File: src/rtl/cdm_pkg.sv
`default_nettype none
// ============================================================================
// Module      : cdm_pkg
// Description : Shared constants for the carry-disregard approximate
//               multiplier: operand width, product width and the default
//               number of carry-free LSB columns.
// Revision    : 1.0  initial release
// ============================================================================
package cdm_pkg;

    // Operand width and full product width.
    localparam int W  = 8;
    localparam int PW = 2 * W;

    // Default number of LSB product columns that are OR-compressed.
    localparam int APPROX_COLS_DEFAULT = 7;

endpackage : cdm_pkg
`default_nettype wire

File: src/rtl/cdm_pp_matrix.sv
`default_nettype none
// ============================================================================
// Module      : cdm_pp_matrix
// Description : Combinational partial-product matrix for an unsigned W x W
//               carry-disregard multiplier.
//               - Columns below APPROX_COLS: OR of the column's partial
//                 products, producing no carries.
//               - Columns at/above APPROX_COLS: exact sum through an adder
//                 tree of shifted rows masked to the high region.
// Ports       : i_a       [W-1:0]   multiplicand
//               i_b       [W-1:0]   multiplier
//               o_product [PW-1:0]  approximate product (combinational)
// Revision    : 1.0  initial release
// ============================================================================
module cdm_pp_matrix
    import cdm_pkg::*;
#(
    parameter int APPROX_COLS = APPROX_COLS_DEFAULT
) (
    input  logic [W-1:0]  i_a,
    input  logic [W-1:0]  i_b,
    output logic [PW-1:0] o_product
);

    // Ones in every column at or above APPROX_COLS.
    localparam logic [PW-1:0] c_HIGH_MASK = {PW{1'b1}} << APPROX_COLS;

    logic [PW-1:0] w_row [W];
    logic [PW-1:0] w_sum_l1 [W/2];
    logic [PW-1:0] w_sum_l2 [W/4];
    logic [PW-1:0] w_high;
    logic [PW-1:0] w_low;

    // Row i is A shifted to weight 2^i, gated by B[i]. Masking drops the
    // low-region bits so they can never generate a carry into the high sum.
    for (genvar i = 0; i < W; i++) begin : g_row
        assign w_row[i] = (PW'(i_a) << i) & {PW{i_b[i]}} & c_HIGH_MASK;
    end

    // Balanced three-level adder tree (W = 8 rows). The exact product is
    // below 2^PW, so the masked sum cannot overflow PW bits.
    for (genvar k = 0; k < W/2; k++) begin : g_sum_l1
        assign w_sum_l1[k] = w_row[2*k] + w_row[2*k+1];
    end

    for (genvar k = 0; k < W/4; k++) begin : g_sum_l2
        assign w_sum_l2[k] = w_sum_l1[2*k] + w_sum_l1[2*k+1];
    end

    assign w_high = w_sum_l2[0] + w_sum_l2[1];

    // Low region: each column is the OR of its partial products.
    always_comb begin
        w_low = '0;
        for (int i = 0; i < W; i++) begin
            for (int j = 0; j < W; j++) begin
                if ((i + j) < APPROX_COLS) begin
                    w_low[i+j] = w_low[i+j] | (i_a[i] & i_b[j]);
                end
            end
        end
    end

    // The two regions occupy disjoint bit ranges, so OR merges them.
    assign o_product = w_high | w_low;

endmodule : cdm_pp_matrix
`default_nettype wire

File: src/rtl/cdm8_74_mult.sv
`default_nettype none
// ============================================================================
// Module      : cdm8_74_mult
// Description : 8x8 unsigned carry-disregard approximate multiplier with a
//               registered result. Latency 1 cycle, throughput 1 per cycle.
//               APPROX_COLS = 0 gives an exact multiplier (legal 0..15).
// Ports       : clk    rising-edge clock
//               rst_n  asynchronous active-low reset, clears R
//               A      [7:0]   unsigned multiplicand
//               B      [7:0]   unsigned multiplier
//               R      [15:0]  registered approximate product
// Revision    : 1.0  initial release
// ============================================================================
module cdm8_74_mult
    import cdm_pkg::*;
#(
    parameter int APPROX_COLS = APPROX_COLS_DEFAULT
) (
    input  logic          clk,
    input  logic          rst_n,
    input  logic [W-1:0]  A,
    input  logic [W-1:0]  B,
    output logic [PW-1:0] R
);

    logic [PW-1:0] w_product;
    logic [PW-1:0] r_product;

    cdm_pp_matrix #(
        .APPROX_COLS (APPROX_COLS)
    ) u_pp_matrix (
        .i_a       (A),
        .i_b       (B),
        .o_product (w_product)
    );

    // The output register is the only state; reset discards any in-flight
    // product.
    always_ff @(posedge clk or negedge rst_n) begin
        if (!rst_n) begin
            r_product <= '0;
        end else begin
            r_product <= w_product;
        end
    end

    assign R = r_product;

endmodule : cdm8_74_mult
`default_nettype wire

File: config.mk
export PLATFORM = asap7
export DESIGN_NAME = cdm8_74_mult
export DESIGN_NICKNAME = d
export VERILOG_FILES = /design/src/rtl/cdm_pkg.sv /design/src/rtl/cdm_pp_matrix.sv /design/src/rtl/cdm8_74_mult.sv
export SDC_FILE = /design/constraint.sdc
export NUM_CORES = 1
export LEC_CHECK = 0
export BUFFER_PORTS_ARGS = -buffer_cell BUFx2_ASAP7_75t_R
export CORE_ASPECT_RATIO = 1.75
export CORE_MARGIN = 1
export CORE_UTILIZATION = 55
export CORNER = TC
export DETAILED_ROUTE_END_ITERATION = 8
export PLACE_DENSITY = 0.86
export RECOVER_POWER = 50
export SYNTH_ARGS = -nofsm -noshare
export SYNTH_HDL_FRONTEND = slang
export SYNTH_SLANG_ARGS = --single-unit
File: constraint.sdc
# times in ps, capacitances in fF
create_clock -name clk -period 680 [get_ports clk]
set_input_delay 68 -clock clk [delete_from_list [all_inputs] [get_ports clk]]
set_output_delay 68 -clock clk [all_outputs]
set_load 5 [all_outputs]
File: asap7_excerpts/config.mk
# From asap7/config.mk (excerpt)
# The design's config.mk overrides what is set with ?=.
export DONT_USE_CELLS          = *x1p*_ASAP7* *xp*_ASAP7*
export DONT_USE_CELLS          += SDF* ICG*
export IO_PLACER_H             ?= M4
export IO_PLACER_V             ?= M5
export MIN_ROUTING_LAYER       ?= M2
export MIN_CLK_ROUTING_LAYER   ?= M4
export MAX_ROUTING_LAYER       ?= M7
File: asap7_excerpts/tech.lef
# From asap7/lef/asap7_tech_1x_201209.lef (excerpt)
LAYER M2
  TYPE ROUTING ;
  DIRECTION HORIZONTAL ;
  WIDTH 0.018 ;
  PITCH 0.045 0.036 ;
END M2
LAYER M3
  TYPE ROUTING ;
  DIRECTION VERTICAL ;
  PITCH 0.036 ;
  WIDTH 0.018 ;
END M3
LAYER M4
  TYPE ROUTING ;
  DIRECTION HORIZONTAL ;
  PITCH 0.048 ;
  WIDTH 0.024 ;
END M4
LAYER M5
  TYPE ROUTING ;
  DIRECTION VERTICAL ;
  PITCH 0.048 ;
  WIDTH 0.024 ;
END M5
LAYER M6
  TYPE ROUTING ;
  DIRECTION HORIZONTAL ;
  PITCH 0.064 ;
  WIDTH 0.032 ;
END M6
LAYER M7
  TYPE ROUTING ;
  DIRECTION VERTICAL ;
  PITCH 0.064 ;
  WIDTH 0.032 ;
  TYPE ROUTING ;
  DIRECTION VERTICAL ;
END M7
# From asap7/lef/asap7sc7p5t_28_R_1x_220121a.lef (excerpt)
SITE asap7sc7p5t
  CLASS CORE ;
  SIZE 0.054 BY 0.270 ;
END asap7sc7p5t
File: asap7_excerpts/setRC.tcl
# From asap7/setRC.tcl (excerpt)
# kohm/um and fF/um, for estimates until the routed wires are extracted.
set_layer_rc -layer M2 -resistance 4.62311E-02 -capacitance 1.84542E-01
set_layer_rc -layer M3 -resistance 3.63251E-02 -capacitance 1.53955E-01
set_layer_rc -layer M4 -resistance 2.03083E-02 -capacitance 1.89434E-01
set_layer_rc -layer M5 -resistance 1.93005E-02 -capacitance 1.71593E-01
set_layer_rc -layer M6 -resistance 1.18619E-02 -capacitance 1.76146E-01
set_layer_rc -layer M7 -resistance 1.25311E-02 -capacitance 1.47030E-01
set_wire_rc -signal -resistance 3.23151E-02 -capacitance 1.73323E-01
set_wire_rc -clock -resistance 5.13971E-02 -capacitance 1.44549E-01
File: asap7_excerpts/cells.lib
/* Excerpt of the cell library that the flow read, with its values unchanged. It holds, for a
   selection of cell families, the type with the most total area after synthesis of the first run.
   It also covers part of the worst setup path after synthesis of the first run. Delay tables are
   given for some arcs of that path, cut to the rows and columns near its slews and loads. Of an
   arc's conditions, only those that set its delay on the path are kept. All files have the units
   and conditions of the first. Other cells, attributes and tables are omitted. */
/* asap7/lib/NLDM/asap7sc7p5t_AO_RVT_TT_nldm_211120.lib.gz */
library (asap7sc7p5t_AO_RVT_TT_nldm_211120) {
  delay_model : table_lookup;
  capacitive_load_unit (1,ff);
  leakage_power_unit : "1pW";
  time_unit : "1ps";
  voltage_unit : "1V";
  input_threshold_pct_fall : 50;
  input_threshold_pct_rise : 50;
  nom_temperature : 25;
  nom_voltage : 0.7;
  output_threshold_pct_fall : 50;
  output_threshold_pct_rise : 50;
  slew_lower_threshold_pct_fall : 10;
  slew_lower_threshold_pct_rise : 10;
  slew_upper_threshold_pct_fall : 90;
  slew_upper_threshold_pct_rise : 90;
  operating_conditions (PVT_0P7V_25C) {
    process : 1;
    temperature : 25;
    voltage : 0.7;
  }
  lu_table_template (delay_template_7x7_x1) {
    variable_1 : input_net_transition;
    variable_2 : total_output_net_capacitance;
  }
  cell (AO21x2_ASAP7_75t_R) {
    area : 0.10206;
    pin (Y) {
      direction : output;
      function : "(A1 * A2) + (B)";
      timing () {
        related_pin : "A2";
        timing_sense : positive_unate;
        timing_type : combinational;
        cell_rise (delay_template_7x7_x1) {
          index_1 ("5, 10, 20, 40");
          index_2 ("1.44, 2.88, 5.76");
          values ( \
            "20.2713, 23.9387, 30.2873", \
            "21.8529, 25.5125, 31.8689", \
            "24.8748, 28.5894, 34.9262", \
            "30.2295, 33.9394, 40.3208" \
          );
        }
      }
    }
    pin (A1) {
      direction : input;
      capacitance : 0.556339;
    }
    pin (A2) {
      direction : input;
      capacitance : 0.5718;
    }
    pin (B) {
      direction : input;
      capacitance : 0.572446;
    }
  }
}
/* asap7/lib/NLDM/asap7sc7p5t_INVBUF_RVT_TT_nldm_220122.lib.gz */
library (asap7sc7p5t_INVBUF_RVT_TT_nldm_211120) {
  lu_table_template (delay_template_7x7_x1) {
    variable_1 : input_net_transition;
    variable_2 : total_output_net_capacitance;
  }
  cell (INVx1_ASAP7_75t_R) {
    area : 0.04374;
    pin (Y) {
      direction : output;
      function : "!A";
      timing () {
        related_pin : "A";
        timing_sense : negative_unate;
        timing_type : combinational;
        cell_rise (delay_template_7x7_x1) {
          index_1 ("10, 20, 40");
          index_2 ("0.72, 1.44, 2.88");
          values ( \
            "8.69936, 11.6159, 17.3129", \
            "11.5932, 15.2686, 21.1646", \
            "15.6899, 20.6986, 28.2361" \
          );
        }
      }
    }
    pin (A) {
      direction : input;
      capacitance : 0.619928;
    }
  }
}
/* asap7/lib/NLDM/asap7sc7p5t_OA_RVT_TT_nldm_211120.lib.gz */
library (asap7sc7p5t_OA_RVT_TT_nldm_211120) {
  lu_table_template (delay_template_7x7_x1) {
    variable_1 : input_net_transition;
    variable_2 : total_output_net_capacitance;
  }
  cell (OAI21x1_ASAP7_75t_R) {
    area : 0.11664;
    pin (Y) {
      direction : output;
      function : "(!A1 * !A2) + (!B)";
      timing () {
        related_pin : "B";
        timing_sense : negative_unate;
        timing_type : combinational;
        when : "(!A1 * A2)";
        cell_rise (delay_template_7x7_x1) {
          index_1 ("10, 20");
          index_2 ("1.44, 2.88");
          values ( \
            "9.22537, 12.1412", \
            "12.2765, 15.8883" \
          );
        }
      }
    }
    pin (A1) {
      direction : input;
      capacitance : 1.1124;
    }
    pin (A2) {
      direction : input;
      capacitance : 0.952497;
    }
    pin (B) {
      direction : input;
      capacitance : 1.25069;
    }
  }
}
/* asap7/lib/NLDM/asap7sc7p5t_SEQ_RVT_TT_nldm_220123.lib */
library (asap7sc7p5t_SEQ_RVT_TT_nldm_220123) {
  cell (DFFASRHQNx1_ASAP7_75t_R) {
    area : 0.37908;
    leakage_power () {
      value : 288.555;
    }
    pin (QN) {
      direction : output;
      function : "IQN";
    }
    pin (CLK) {
      direction : input;
      capacitance : 0.462899;
    }
    pin (D) {
      direction : input;
      capacitance : 0.561679;
    }
    pin (RESETN) {
      direction : input;
      capacitance : 0.73979;
    }
    pin (SETN) {
      direction : input;
      capacitance : 1.07945;
    }
    ff (IQN,IQNN) {
      clear : "!SETN";
      clocked_on : "CLK";
      next_state : "!D";
      preset : "!RESETN";
    }
  }
}
/* asap7/lib/NLDM/asap7sc7p5t_SIMPLE_RVT_TT_nldm_211120.lib.gz */
library (asap7sc7p5t_SIMPLE_RVT_TT_nldm_211120) {
  lu_table_template (delay_template_7x7_x1) {
    variable_1 : input_net_transition;
    variable_2 : total_output_net_capacitance;
  }
  cell (AND2x2_ASAP7_75t_R) {
    area : 0.08748;
    leakage_power () {
      value : 149.786;
    }
    pin (Y) {
      direction : output;
      function : "(A * B)";
      timing () {
        related_pin : "A";
        timing_sense : positive_unate;
        timing_type : combinational;
        cell_fall (delay_template_7x7_x1) {
          index_1 ("20, 40, 80");
          index_2 ("1.44, 2.88, 5.76");
          values ( \
            "25.4196, 28.5315, 33.8085", \
            "32.0602, 35.2617, 40.5906", \
            "42.0096, 45.4473, 51.0381" \
          );
        }
      }
    }
    pin (A) {
      direction : input;
      capacitance : 0.483326;
    }
    pin (B) {
      direction : input;
      capacitance : 0.526322;
    }
  }
  cell (FAx1_ASAP7_75t_R) {
    area : 0.20412;
    leakage_power () {
      value : 212.189;
    }
    pin (CON) {
      direction : output;
      function : "(!A * !B) + (!A * !CI) + (!B * !CI)";
      timing () {
        related_pin : "B";
        timing_sense : negative_unate;
        timing_type : combinational;
        when : "(!A * CI)";
        cell_rise (delay_template_7x7_x1) {
          index_1 ("5, 10, 20");
          index_2 ("0.72, 1.44");
          values ( \
            "20.7294, 26.5292", \
            "22.0323, 27.8644", \
            "25.1712, 31.0582" \
          );
        }
      }
    }
    pin (SN) {
      direction : output;
      function : "(A * B * !CI) + (A * !B * CI) + (!A * B * CI) + (!A * !B * !CI)";
    }
    pin (A) {
      direction : input;
      capacitance : 1.82696;
    }
    pin (B) {
      direction : input;
      capacitance : 1.99671;
    }
    pin (CI) {
      direction : input;
      capacitance : 1.49446;
    }
  }
  cell (OR4x1_ASAP7_75t_R) {
    area : 0.10206;
    pin (Y) {
      direction : output;
      function : "(A) + (B) + (C) + (D)";
      timing () {
        related_pin : "D";
        timing_sense : positive_unate;
        timing_type : combinational;
        cell_fall (delay_template_7x7_x1) {
          index_1 ("10, 20");
          index_2 ("0.72, 1.44");
          values ( \
            "37.6846, 41.7428", \
            "39.549, 43.6281" \
          );
        }
      }
    }
    pin (A) {
      direction : input;
      capacitance : 0.596175;
    }
    pin (B) {
      direction : input;
      capacitance : 0.551855;
    }
    pin (C) {
      direction : input;
      capacitance : 0.547777;
    }
    pin (D) {
      direction : input;
      capacitance : 0.567232;
    }
  }
}
**The excerpt's cells in the synthesized netlist of the first run**

Instances and area:

| cell | number | area (sq um) |
|---|---|---|
| DFFASRHQNx1 | 16 | 6.065 |
| FAx1 | 19 | 3.878 |
| AND2x2 | 37 | 3.237 |
| INVx1 | 47 | 2.056 |
| OAI21x1 | 3 | 0.350 |
| AO21x2 | 1 | 0.102 |
| OR4x1 | 1 | 0.102 |
| other types (23) | 83 | 10.629 |
| all cells | 207 | 26.419 |

**Cell delays on the worst setup path before layout of the first run**

Ideal clock, no wire load.

- Kind: input to register
- Arrival at the input port: 68.0 ps

Arc by arc:

| cell | timing arc | edge in and out | input transition (ps) | output load (fF) | cell delay (ps) | output arrival (ps) |
|---|---|---|---|---|---|---|
| BUFx2 | A->Y | fall->fall | 0.0 | 6.41 | 26.2 | 94.2 |
| AND2x2 | A->Y | fall->fall | 25.8 | 2.00 | 28.5 | 122.7 |
| FAx1 | B->CON | fall->rise | 12.1 | 0.62 | 21.9 | 144.6 |
| FAx1 | CON->SN | rise->fall | 32.8 | 0.62 | 16.1 | 160.7 |
| INVx1 | A->Y | fall->rise | 24.4 | 1.49 | 16.7 | 177.4 |
| FAx1 | CI->SN | rise->fall | 19.4 | 0.62 | 38.8 | 216.2 |
| INVx1 | A->Y | fall->rise | 25.1 | 2.00 | 19.1 | 235.3 |
| FAx1 | B->SN | rise->fall | 23.5 | 0.62 | 40.3 | 275.6 |
| INVx1 | A->Y | fall->rise | 25.2 | 1.49 | 16.9 | 292.5 |
| FAx1 | CI->SN | rise->fall | 19.7 | 3.07 | 85.6 | 378.1 |
| NOR2x1 | A->Y | fall->rise | 66.5 | 1.82 | 26.3 | 404.4 |
| FAx1 | A->CON | rise->fall | 30.4 | 2.13 | 29.4 | 433.8 |
| OR3x1 | A->Y | fall->fall | 41.3 | 0.57 | 34.6 | 468.4 |
| OR4x1 | D->Y | fall->fall | 12.3 | 1.25 | 41.1 | 509.5 |
| OAI21x1 | B->Y | fall->rise | 17.8 | 1.93 | 12.8 | 522.3 |
| MAJx2 | C->Y | rise->rise | 28.5 | 0.57 | 26.4 | 548.8 |
| AO21x2 | A2->Y | rise->rise | 11.1 | 0.56 | 19.9 | 568.7 |

- Data arrival time: 568.7 ps
- Required time: 661.3 ps
- Slack: 92.5 ps

==> results of run 1 <==
[cells in the final DEF, fill, tap and decap left out, types with 4 or more instances in the layout]
cell and n:
DFFASRHQNx1 16, XOR2x2 5, OR3x1 4, AO221x1 5
MAJx2 7, XNOR2x2 12, INVx1 47, NOR2x1 6
AND2x2 37, XNOR2x1 8, FAx1 19, BUFx2 36
NAND2x1 4, AO22x1 5, TIEHIx1 16
[worst max-delay path: stages]
cell and delay, ps:
BUFx2 27, AND2x2 31, FAx1 41, INVx1 18, FAx1 38, INVx1 19
FAx1 90, INVx1 20, FAx1 62, NOR2x1 26, FAx1 31, OR3x1 36
OR4x1 43, OAI21x1 14, MAJx2 27, AO21x2 20
[power breakdown]
group / leakage (nW) / switching [W] / internal, W
Combinational: 16.8 / 0.0000666 / 0.0000578
Clock: 0.443 / 0.00000808 / 0.00000944
Sequential: 2.88 / 0.00000224 / 0.0000378
Total: 20.1 / 0.0000770 / 0.000105
[cell families (layout without fill, tap and decap cells)]
kind of cell    Yosys count  count (layout)  synth area share (%)
fa+ha+maj                26              26                  18.2
flops                    16              16                  23.0
compound gates           24              24                  12.1
buf+inv                  55              86                  10.2
simple gates             58              58                  19.4
xor+xnor                 27              27                  16.9
other cells               1              16                 0.166
[final timing paths]
path	cells after the start	endpoint	from	slack, ps
worst min-delay path	1	R[13]	rst_n	25
min in group clk	2	R[1]	A[1]	52
worst max-delay path	16	R[15]	A[6]	94
max in group asynchronous	1	R[1]	rst_n	634
[metal layers]
metal	vias to the layer above	wire length (um)	part of all wire, %
M1	662	-	-
M2	923	105	27
M3	75	240	62
M4	16	29	7.5
M5	0	13	3.3
M6	0	0	0
M7	-	0	0
[layout make-up]
class / count / area (um^2) / area share [%]
sequential: 16 / 6.07 / 19.4
tie: 16 / 0.700 / 2.23
timing repair buffer: 35 / 2.58 / 8.24
tap: 66 / 1.92 / 6.14
inverter: 47 / 2.06 / 6.56
clock buffer: 4 / 0.394 / 1.26
multi-input combinational: 135 / 17.6 / 56.2
[per-stage QoR]
step / hold WS, ps / setup slack [ps] / area (um^2)
2_1_floorplan: 46.8 / 92.5 / 27.1
3_3_place_gp: 76.5 / 54.8 / 30.9
3_5_place_dp: 76.7 / 46.5 / 30.9
4_1_cts: 25.1 / 88.9 / 31.3
5_1_grt: 24.9 / 63.3 / 31.3
6_report: 24.8 / 93.9 / 31.3
==> impl_metrics.csv, run 1 <==
group,metric,value,unit
outcome,outcome,"completed",
yosys,synthTopCellsByArea,"DFFASRHQNx1, FAx1, AND2x2",
cells_and_area,final_util,67.8,%
global_route,grtUsagem3,16.1,%
worst_setup_path,crit_fanout,11,
yosys,netlist_instances,207,
cells_and_area,instances_no_fill,319,
cells_and_area,area_growth,18.6,%
cts,holdBufCountCts,0,
cts,cts_made_buffers,3,
sta,fmax,1710,MHz
sta,worstMarginPinSlew,150,ps
global_route,grt_pass1_vias,1823,
pwr,p_leak,20.1,nW
sta,min_period,586,ps
yosys,synth-async-reset-ratio,100,%
sta,finalSetupTns,0,ps
floorplan,rows,33,
global_route,grt_busiest_layer,"M3",
yosys,syn_area,26.4,um^2
sta,finalCritPeriodShare,86.2,%
cts,cts_tree,"built",
sta,slew_viol_final,0,
detailed_routing,ant_nets,0,
cells_and_area,antenna_cells,0,
yosys,yosys.area.top_type,"DFFASRHQNx1",
worst_setup_path,worstPathArrival,612,ps
cts,clockBufferDepth,2,
place,port_buffers,33,
cts,htree_levels,1,
detailed_routing,first_pass_iters,3,
detailed_routing,drc,0,
floorplan,pin_count,34,
place,dp_hpwl,357,um
cells_and_area,largest_register_ffs,16,
detailed_routing,drt-initial-drc-count,47,
sta,finalSetupViolCount,0,
place,globalplace.congestion,0.525,
detailed_routing,vias,1676,
sta,rsz0062_at_grt,"no",
detailed_routing,wl,389,um
yosys,synth_common_cells,"INVx1, AND2x2, FAx1",
cts,clkTransAtPathRegs,26,ps
worst_setup_path,critPathLaunchType,"input port",
pwr,power.density,5810,nW/um^2
cts,postCtsSetupRepairBufs,0,
yosys,synth-seq-cells,16,
cells_and_area,final_nets,291,
yosys,yosysTopAreaCellShare,23.0,%
yosys,syn_avg_cell_area,0.128,um^2
floorplan,die_h,11.2,um
pwr,vdd_drop_max,0.00286,V
worst_setup_path,end_kind,"flop",
worst_setup_path,path_class,"in2reg",
floorplan,fp.dieW,7.24,um
global_route,grt_use_m2,11.3,%
floorplan,core_area,46.2,um^2
detailed_routing,wl_per_cell,1.22,um
worst_hold_path,min_path_type,"in2async",
yosys,synth.distinct_cells,30,
sta,hold_viol,0,
place,place_inst,315,
cells_and_area,n_fill_cell,251,
cts,clock_sinks,16,
yosys,ys.flop_type,"DFFASRHQNx1",
flow_run,cap_viol_max_count,0,
floorplan,die-area,80.8,um^2
yosys,yosys_warnings,1,
global_route,grt_max_degree,17,
cts,post_cts_resized,0,
global_route,grt_util_m4,1.58,%
worst_setup_path,crit_required,706,ps
cts,cts-root-buf,"BUFx2",
global_route,gr-usage-all-layers,6.52,%
yosys,ys_seq_area_share,23.0,%
detailed_routing,routed_via_density,5.25,
sta,maxSlewHeadroom,53.1,%
yosys,yosysMostFrequentCell,"INVx1",
global_route,grt_pass1_wl,709,um
pwr,total_power,0.000182,W
floorplan,initial_core_util,57.2,%
global_route,grt_overflow,0,
cells_and_area,final_layout_size_suffix_gt1_share,43.1,%
(Power assumes the default switching activity.)
==> inputs of run 2 (changes only) <==
- PLACE_DENSITY: 0.86 -> 0.85
==> run 2 against run 1 <==
  * Routed wire length increased by 1.3%
  * Flip-flop and latch count unchanged
  * Cell area did not move
  * Setup slack lost 6.4 ps
  * Via count up 1.3%
  * Sequential power about the same
  * Maximum frequency shrank 1.1%
  * Critical endpoint unchanged
  * Clock power about the same
  * Worst hold slack got worse by 0.60 ps
  * Count of clock-buffer cells in the layout unchanged
  * Non-clock buffer count unchanged
==> impl_metrics.csv, run 2 (same netlist as run 1, synthesis figures left out) <==
group,metric,value,unit
floorplan,initial_core_util,57.2,%
sta,hold_viol,0,
cells_and_area,antenna_cells,0,
floorplan,rows,33,
cells_and_area,largest_register_ffs,16,
worst_setup_path,end_kind,"flop",
pwr,total_power,0.000182,W
sta,slew_viol_final,0,
cells_and_area,final_cell_mix,"INVx1, AND2x2, BUFx2",
sta,maxSlewHeadroom,52.3,%
detailed_routing,routed_via_density,5.32,
sta,fmax,1690,MHz
cells_and_area,area_growth,18.6,%
global_route,grt_pass1_wl,709,um
global_route,gr-usage-all-layers,6.55,%
cts,post_cts_resized,0,
cts,holdBufCountCts,0,
detailed_routing,wl_per_cell,1.24,um
worst_setup_path,path_class,"in2reg",
detailed_routing,wl,394,um
cells_and_area,final_common_cell,"INVx1",
detailed_routing,drt-initial-drc-count,27,
place,dp_hpwl,361,um
floorplan,core_area,46.2,um^2
global_route,grt_overflow,0,
worst_setup_path,worstPathCellList,"BUFx2, AND2x2, FAx1, INVx1, FAx1, INVx1, FAx1, INVx1, FAx1, NOR2x1, FAx1, OR3x1, OR4x1, OAI21x1, MAJx2, AO21x2",
flow_run,cap_viol_max_count,0,
sta,finalCritPeriodShare,87.1,%
worst_setup_path,crit_slowest_cell,"FAx1",
place,globalplace.congestion,0.522,
floorplan,fp.dieW,7.24,um
global_route,grt_pass1_vias,1782,
pwr,vdd_drop_max,0.00405,V
cells_and_area,final_nets,291,
cts,clockBufferDepth,2,
cts,clkTransAtPathRegs,26,ps
detailed_routing,route.m3.wl,239,um
detailed_routing,vias,1697,
worst_setup_path,critPathLaunchType,"input port",
floorplan,pin_count,34,
cts,postCtsSetupRepairBufs,0,
pwr,power.density,5810,nW/um^2
worst_hold_path,min_path_type,"in2async",
worst_setup_path,crit_required,706,ps
global_route,grt_max_degree,17,
worst_setup_path,cpPeakStageDelay,92,ps
detailed_routing,top_layer_used,"M5",
detailed_routing,ant_nets,0,
sta,finalSetupTns,0,ps
sta,rsz0062_at_grt,"no",
sta,finalSetupViolCount,0,
cts,htree_levels,1,
worst_setup_path,crit_fanout,11,
cells_and_area,final_layout_size_suffix_gt1_share,43.1,%
cts,cts_made_buffers,3,
floorplan,die-area,80.8,um^2
detailed_routing,first_pass_iters,2,
cts,cts_tree,"built",
detailed_routing,m4_length,27,um
detailed_routing,drt-m2-wl,111,um
outcome,outcome,"completed",
sta,worstMarginPinSlew,153,ps
sta,min_period,592,ps
worst_setup_path,crit_top_cell,"FAx1",
cts,cts-root-buf,"BUFx2",
floorplan,die_h,11.2,um
pwr,p_leak,20.1,nW
place,port_buffers,33,
cts,clock_sinks,16,
worst_setup_path,worstPathArrival,619,ps
detailed_routing,drc,0,
==> run 2: cell counts in the layout (fill, tap and decap cells not counted) <==
Identical to the previous run, type by type.
==> run 2: worst paths after layout <==
| path | from | to | cells past startpoint |
|---|---|---|---|
| min in group clk | A[0] | R[0] | 2 |
| max in group asynchronous | rst_n | R[3] | 1 |
| min | rst_n | R[15] | 1 |
| max | A[6] | R[15] | 16 |
==> run 2: routing by layer <==
metal / vias up / track usage [%]
M1: 662 / -
M2: 943 / 11.7
M3: 75 / 15.6
M4: 17 / 1.69
M5: 0 / 2.29
M6: 0 / 0
M7: - / 0
==> run 2: per-stage QoR <==
step	hold slack, ps	cell area [um^2]	utilization, %	setup WS, ps	std cells
final	24.2	31.3	67.8	87.5	319
after global routing	23.1	31.3	67.8	68.2	319
after CTS	24.7	31.3	67.8	85.5	319
after detailed placement	76.6	30.9	67.0	41.1	315
after global placement	76.4	30.9	67.0	54.2	315
after floorplan	46.8	27.1	-	92.5	222
==> run 2: critical path: cells and delay by family <==
family | cells | cell delay [ps]
AO/OA/AOI/OAI | 2 | 34
adder cells (fa/ha/maj) | 6 | 294
buffers and inverters | 4 | 85
AND/OR/NAND/NOR | 4 | 135
==> run 2: final cells by class <==
| class | instances | area [um^2] |
|---|---|---|
| repair buffers | 35 | 2.58 |
| tie cells | 16 | 0.700 |
| fillers | 244 | 14.9 |
| multi-input cells | 135 | 17.6 |
| inverters | 47 | 2.06 |
| flip-flops and latches | 16 | 6.07 |
| well taps | 66 | 1.92 |
| clock buffers | 4 | 0.394 |
==> run 2: where the power goes <==
| part | switching [W] | internal, W |
|---|---|---|
| clock | 0.00000816 | 0.00000943 |
| sequential | 0.00000215 | 0.0000378 |
| combinational | 0.0000668 | 0.0000578 |
==> inputs of run 3 (changes only) <==
- CELL_PAD_IN_SITES_DETAIL_PLACEMENT: not set -> 1
- CELL_PAD_IN_SITES_GLOBAL_PLACEMENT: not set -> 2
- CORE_UTILIZATION: 55 -> 37
- PLACE_DENSITY: 0.85 -> 0.88
==> run 3 against run 2 <==
  * Cell area increased by 1.8%
  * Utilization decreased by 22 points
  * Routed wire length increased by 13%
  * Highest routed layer unchanged
==> impl_metrics.csv, run 3 (same netlist as run 1, synthesis figures left out) <==
group,metric,value,unit
worst_hold_path,min_path_type,"in2async",
cts,cts_tree,"built",
cts,holdBufCountCts,0,
global_route,grt_pass1_wl,780,um
worst_setup_path,cpPeakStageDelay,92,ps
sta,finalCritPeriodShare,86.4,%
pwr,intPower,0.000109,W
detailed_routing,ant_nets,0,
sta,finalSetupTns,0,ps
sta,slew_viol_final,0,
cells_and_area,largest_register_ffs,16,
detailed_routing,m4_length,20,um
pwr,switching_share,41.6,%
global_route,grt_overflow,0,
cells_and_area,final_cell_mix,"INVx1, AND2x2, BUFx2",
sta,maxSlewHeadroom,52.4,%
pwr,p_comb_share,67.0,%
detailed_routing,route.m3.wl,258,um
cts,post_cts_resized,0,
sta,fmax,1700,MHz
detailed_routing,routed_via_density,4.98,
cells_and_area,area_growth,20.7,%
detailed_routing,drt-initial-drc-count,17,
place,dp_hpwl,397,um
worst_setup_path,worstPathCellList,"BUFx2, AND2x2, FAx1, INVx1, FAx1, INVx1, FAx1, INVx1, FAx1, NOR2x1, FAx1, OR3x1, OR4x1, OAI21x1, MAJx2, AO21x2",
sta,min_period,588,ps
detailed_routing,wl,445,um
cts,htree_levels,1,
cells_and_area,antenna_cells,0,
sta,hold_viol,0,
sta,rsz0062_at_grt,"no",
worst_setup_path,crit_required,713,ps
cts,clkTransAtPathRegs,19,ps
sta,hold_slack,19.3,ps
cells_and_area,final_common_cell,"INVx1",
floorplan,die-area,111,um^2
cells_and_area,final_layout_size_suffix_gt1_share,43.1,%
global_route,grt_pass1_vias,1857,
place,port_buffers,33,
pwr,power.density,5830,nW/um^2
detailed_routing,wl_per_cell,1.33,um
worst_setup_path,end_kind,"flop",
cts,cts_made_buffers,3,
floorplan,rows,41,
cts,clock_sinks,16,
detailed_routing,vias,1667,
worst_setup_path,critPathTopFamily,"adder cells",
place,globalplace.congestion,0.493,
outcome,outcome,"completed",
worst_setup_path,crit_slowest_cell,"FAx1",
worst_setup_path,crit_fanout,11,
floorplan,core_area,69.9,um^2
cts,postCtsSetupRepairBufs,0,
worst_setup_path,crit_top_cell,"FAx1",
cells_and_area,final_nets,291,
sta,finalSetupViolCount,0,
detailed_routing,drc,0,
global_route,grt_max_degree,17,
place,dpl-instance-area,31.4,um^2
worst_setup_path,path_class,"in2reg",
pwr,p_leak,20.3,nW
detailed_routing,drt-m2-wl,143,um
global_route,gr-usage-all-layers,5.49,%
floorplan,die_h,13.2,um
cells_and_area,fin_area,31.9,um^2
worst_setup_path,worst-path-buf-inv,4,
floorplan,fp.dieW,8.39,um
cts,cts-root-buf,"BUFx4",
pwr,vdd_drop_max,0.00104,V
pwr,total_power,0.000186,W
detailed_routing,first_pass_iters,3,
worst_setup_path,worstPathArrival,621,ps
pwr,power_frac_seq,21.5,%
sta,worstMarginPinSlew,152,ps
worst_setup_path,critPathLaunchType,"input port",
floorplan,pin_count,34,
pwr,clkPwrFrac,11.4,%
pwr,p_sw,0.0000773,W
cts,clockBufferDepth,2,
floorplan,initial_core_util,37.8,%
flow_run,cap_viol_max_count,0,
## run 3: cell count changes in the layout (fill, tap and decap cells not counted)
cell   previous run  this run
BUFx2            36        33
BUFx4             0         3
## run 3: layer usage
metal	up-vias	global-route usage [%]	share of wire, %
M1	661	-	-
M2	939	9.38	32
M3	44	12.9	58
M4	23	1.12	4.5
M5	0	3.10	5.2
M6	0	0	0
M7	-	0	0
## run 3: worst paths after layout
check	cells after the start	from	slack [ps]	endpoint
max	16	B[7]	92	R[15]
min	1	rst_n	19	R[1]
max in group asynchronous	1	rst_n	639	R[13]
min in group clk	2	A[1]	46	R[1]
## run 3: area by class of cell
type | instances | area, um^2
fillers | 505 | 38.1
multi-input cells | 135 | 17.6
flip-flops and latches | 16 | 6.07
repair buffers | 35 | 2.58
well taps | 82 | 2.39
inverters | 47 | 2.06
tie cells | 16 | 0.700
clock buffers | 4 | 0.481
## run 3: metrics by stage
step / util [%] / cells / setup slack [ps]
after detailed placement: 44.9 / 331 / 40.0
after floorplan: - / 222 / 92.5
after global routing: 45.6 / 335 / 59.9
after CTS: 45.6 / 335 / 89.9
final: 45.6 / 335 / 92.3
after global placement: 44.9 / 331 / 52.0
## run 3: power groups by stage
stage / clock, W / combinational [W] / sequential (W)
6_report: 0.0000213 / 0.000125 / 0.0000401
5_1_grt: 0.0000229 / 0.000131 / 0.0000404
4_1_cts: 0.0000219 / 0.000126 / 0.0000401
3_5_place_dp: 0 / 0.000126 / 0.0000409
3_3_place_gp: 0 / 0.000124 / 0.0000407
2_1_floorplan: 0 / 0.000105 / 0.0000406
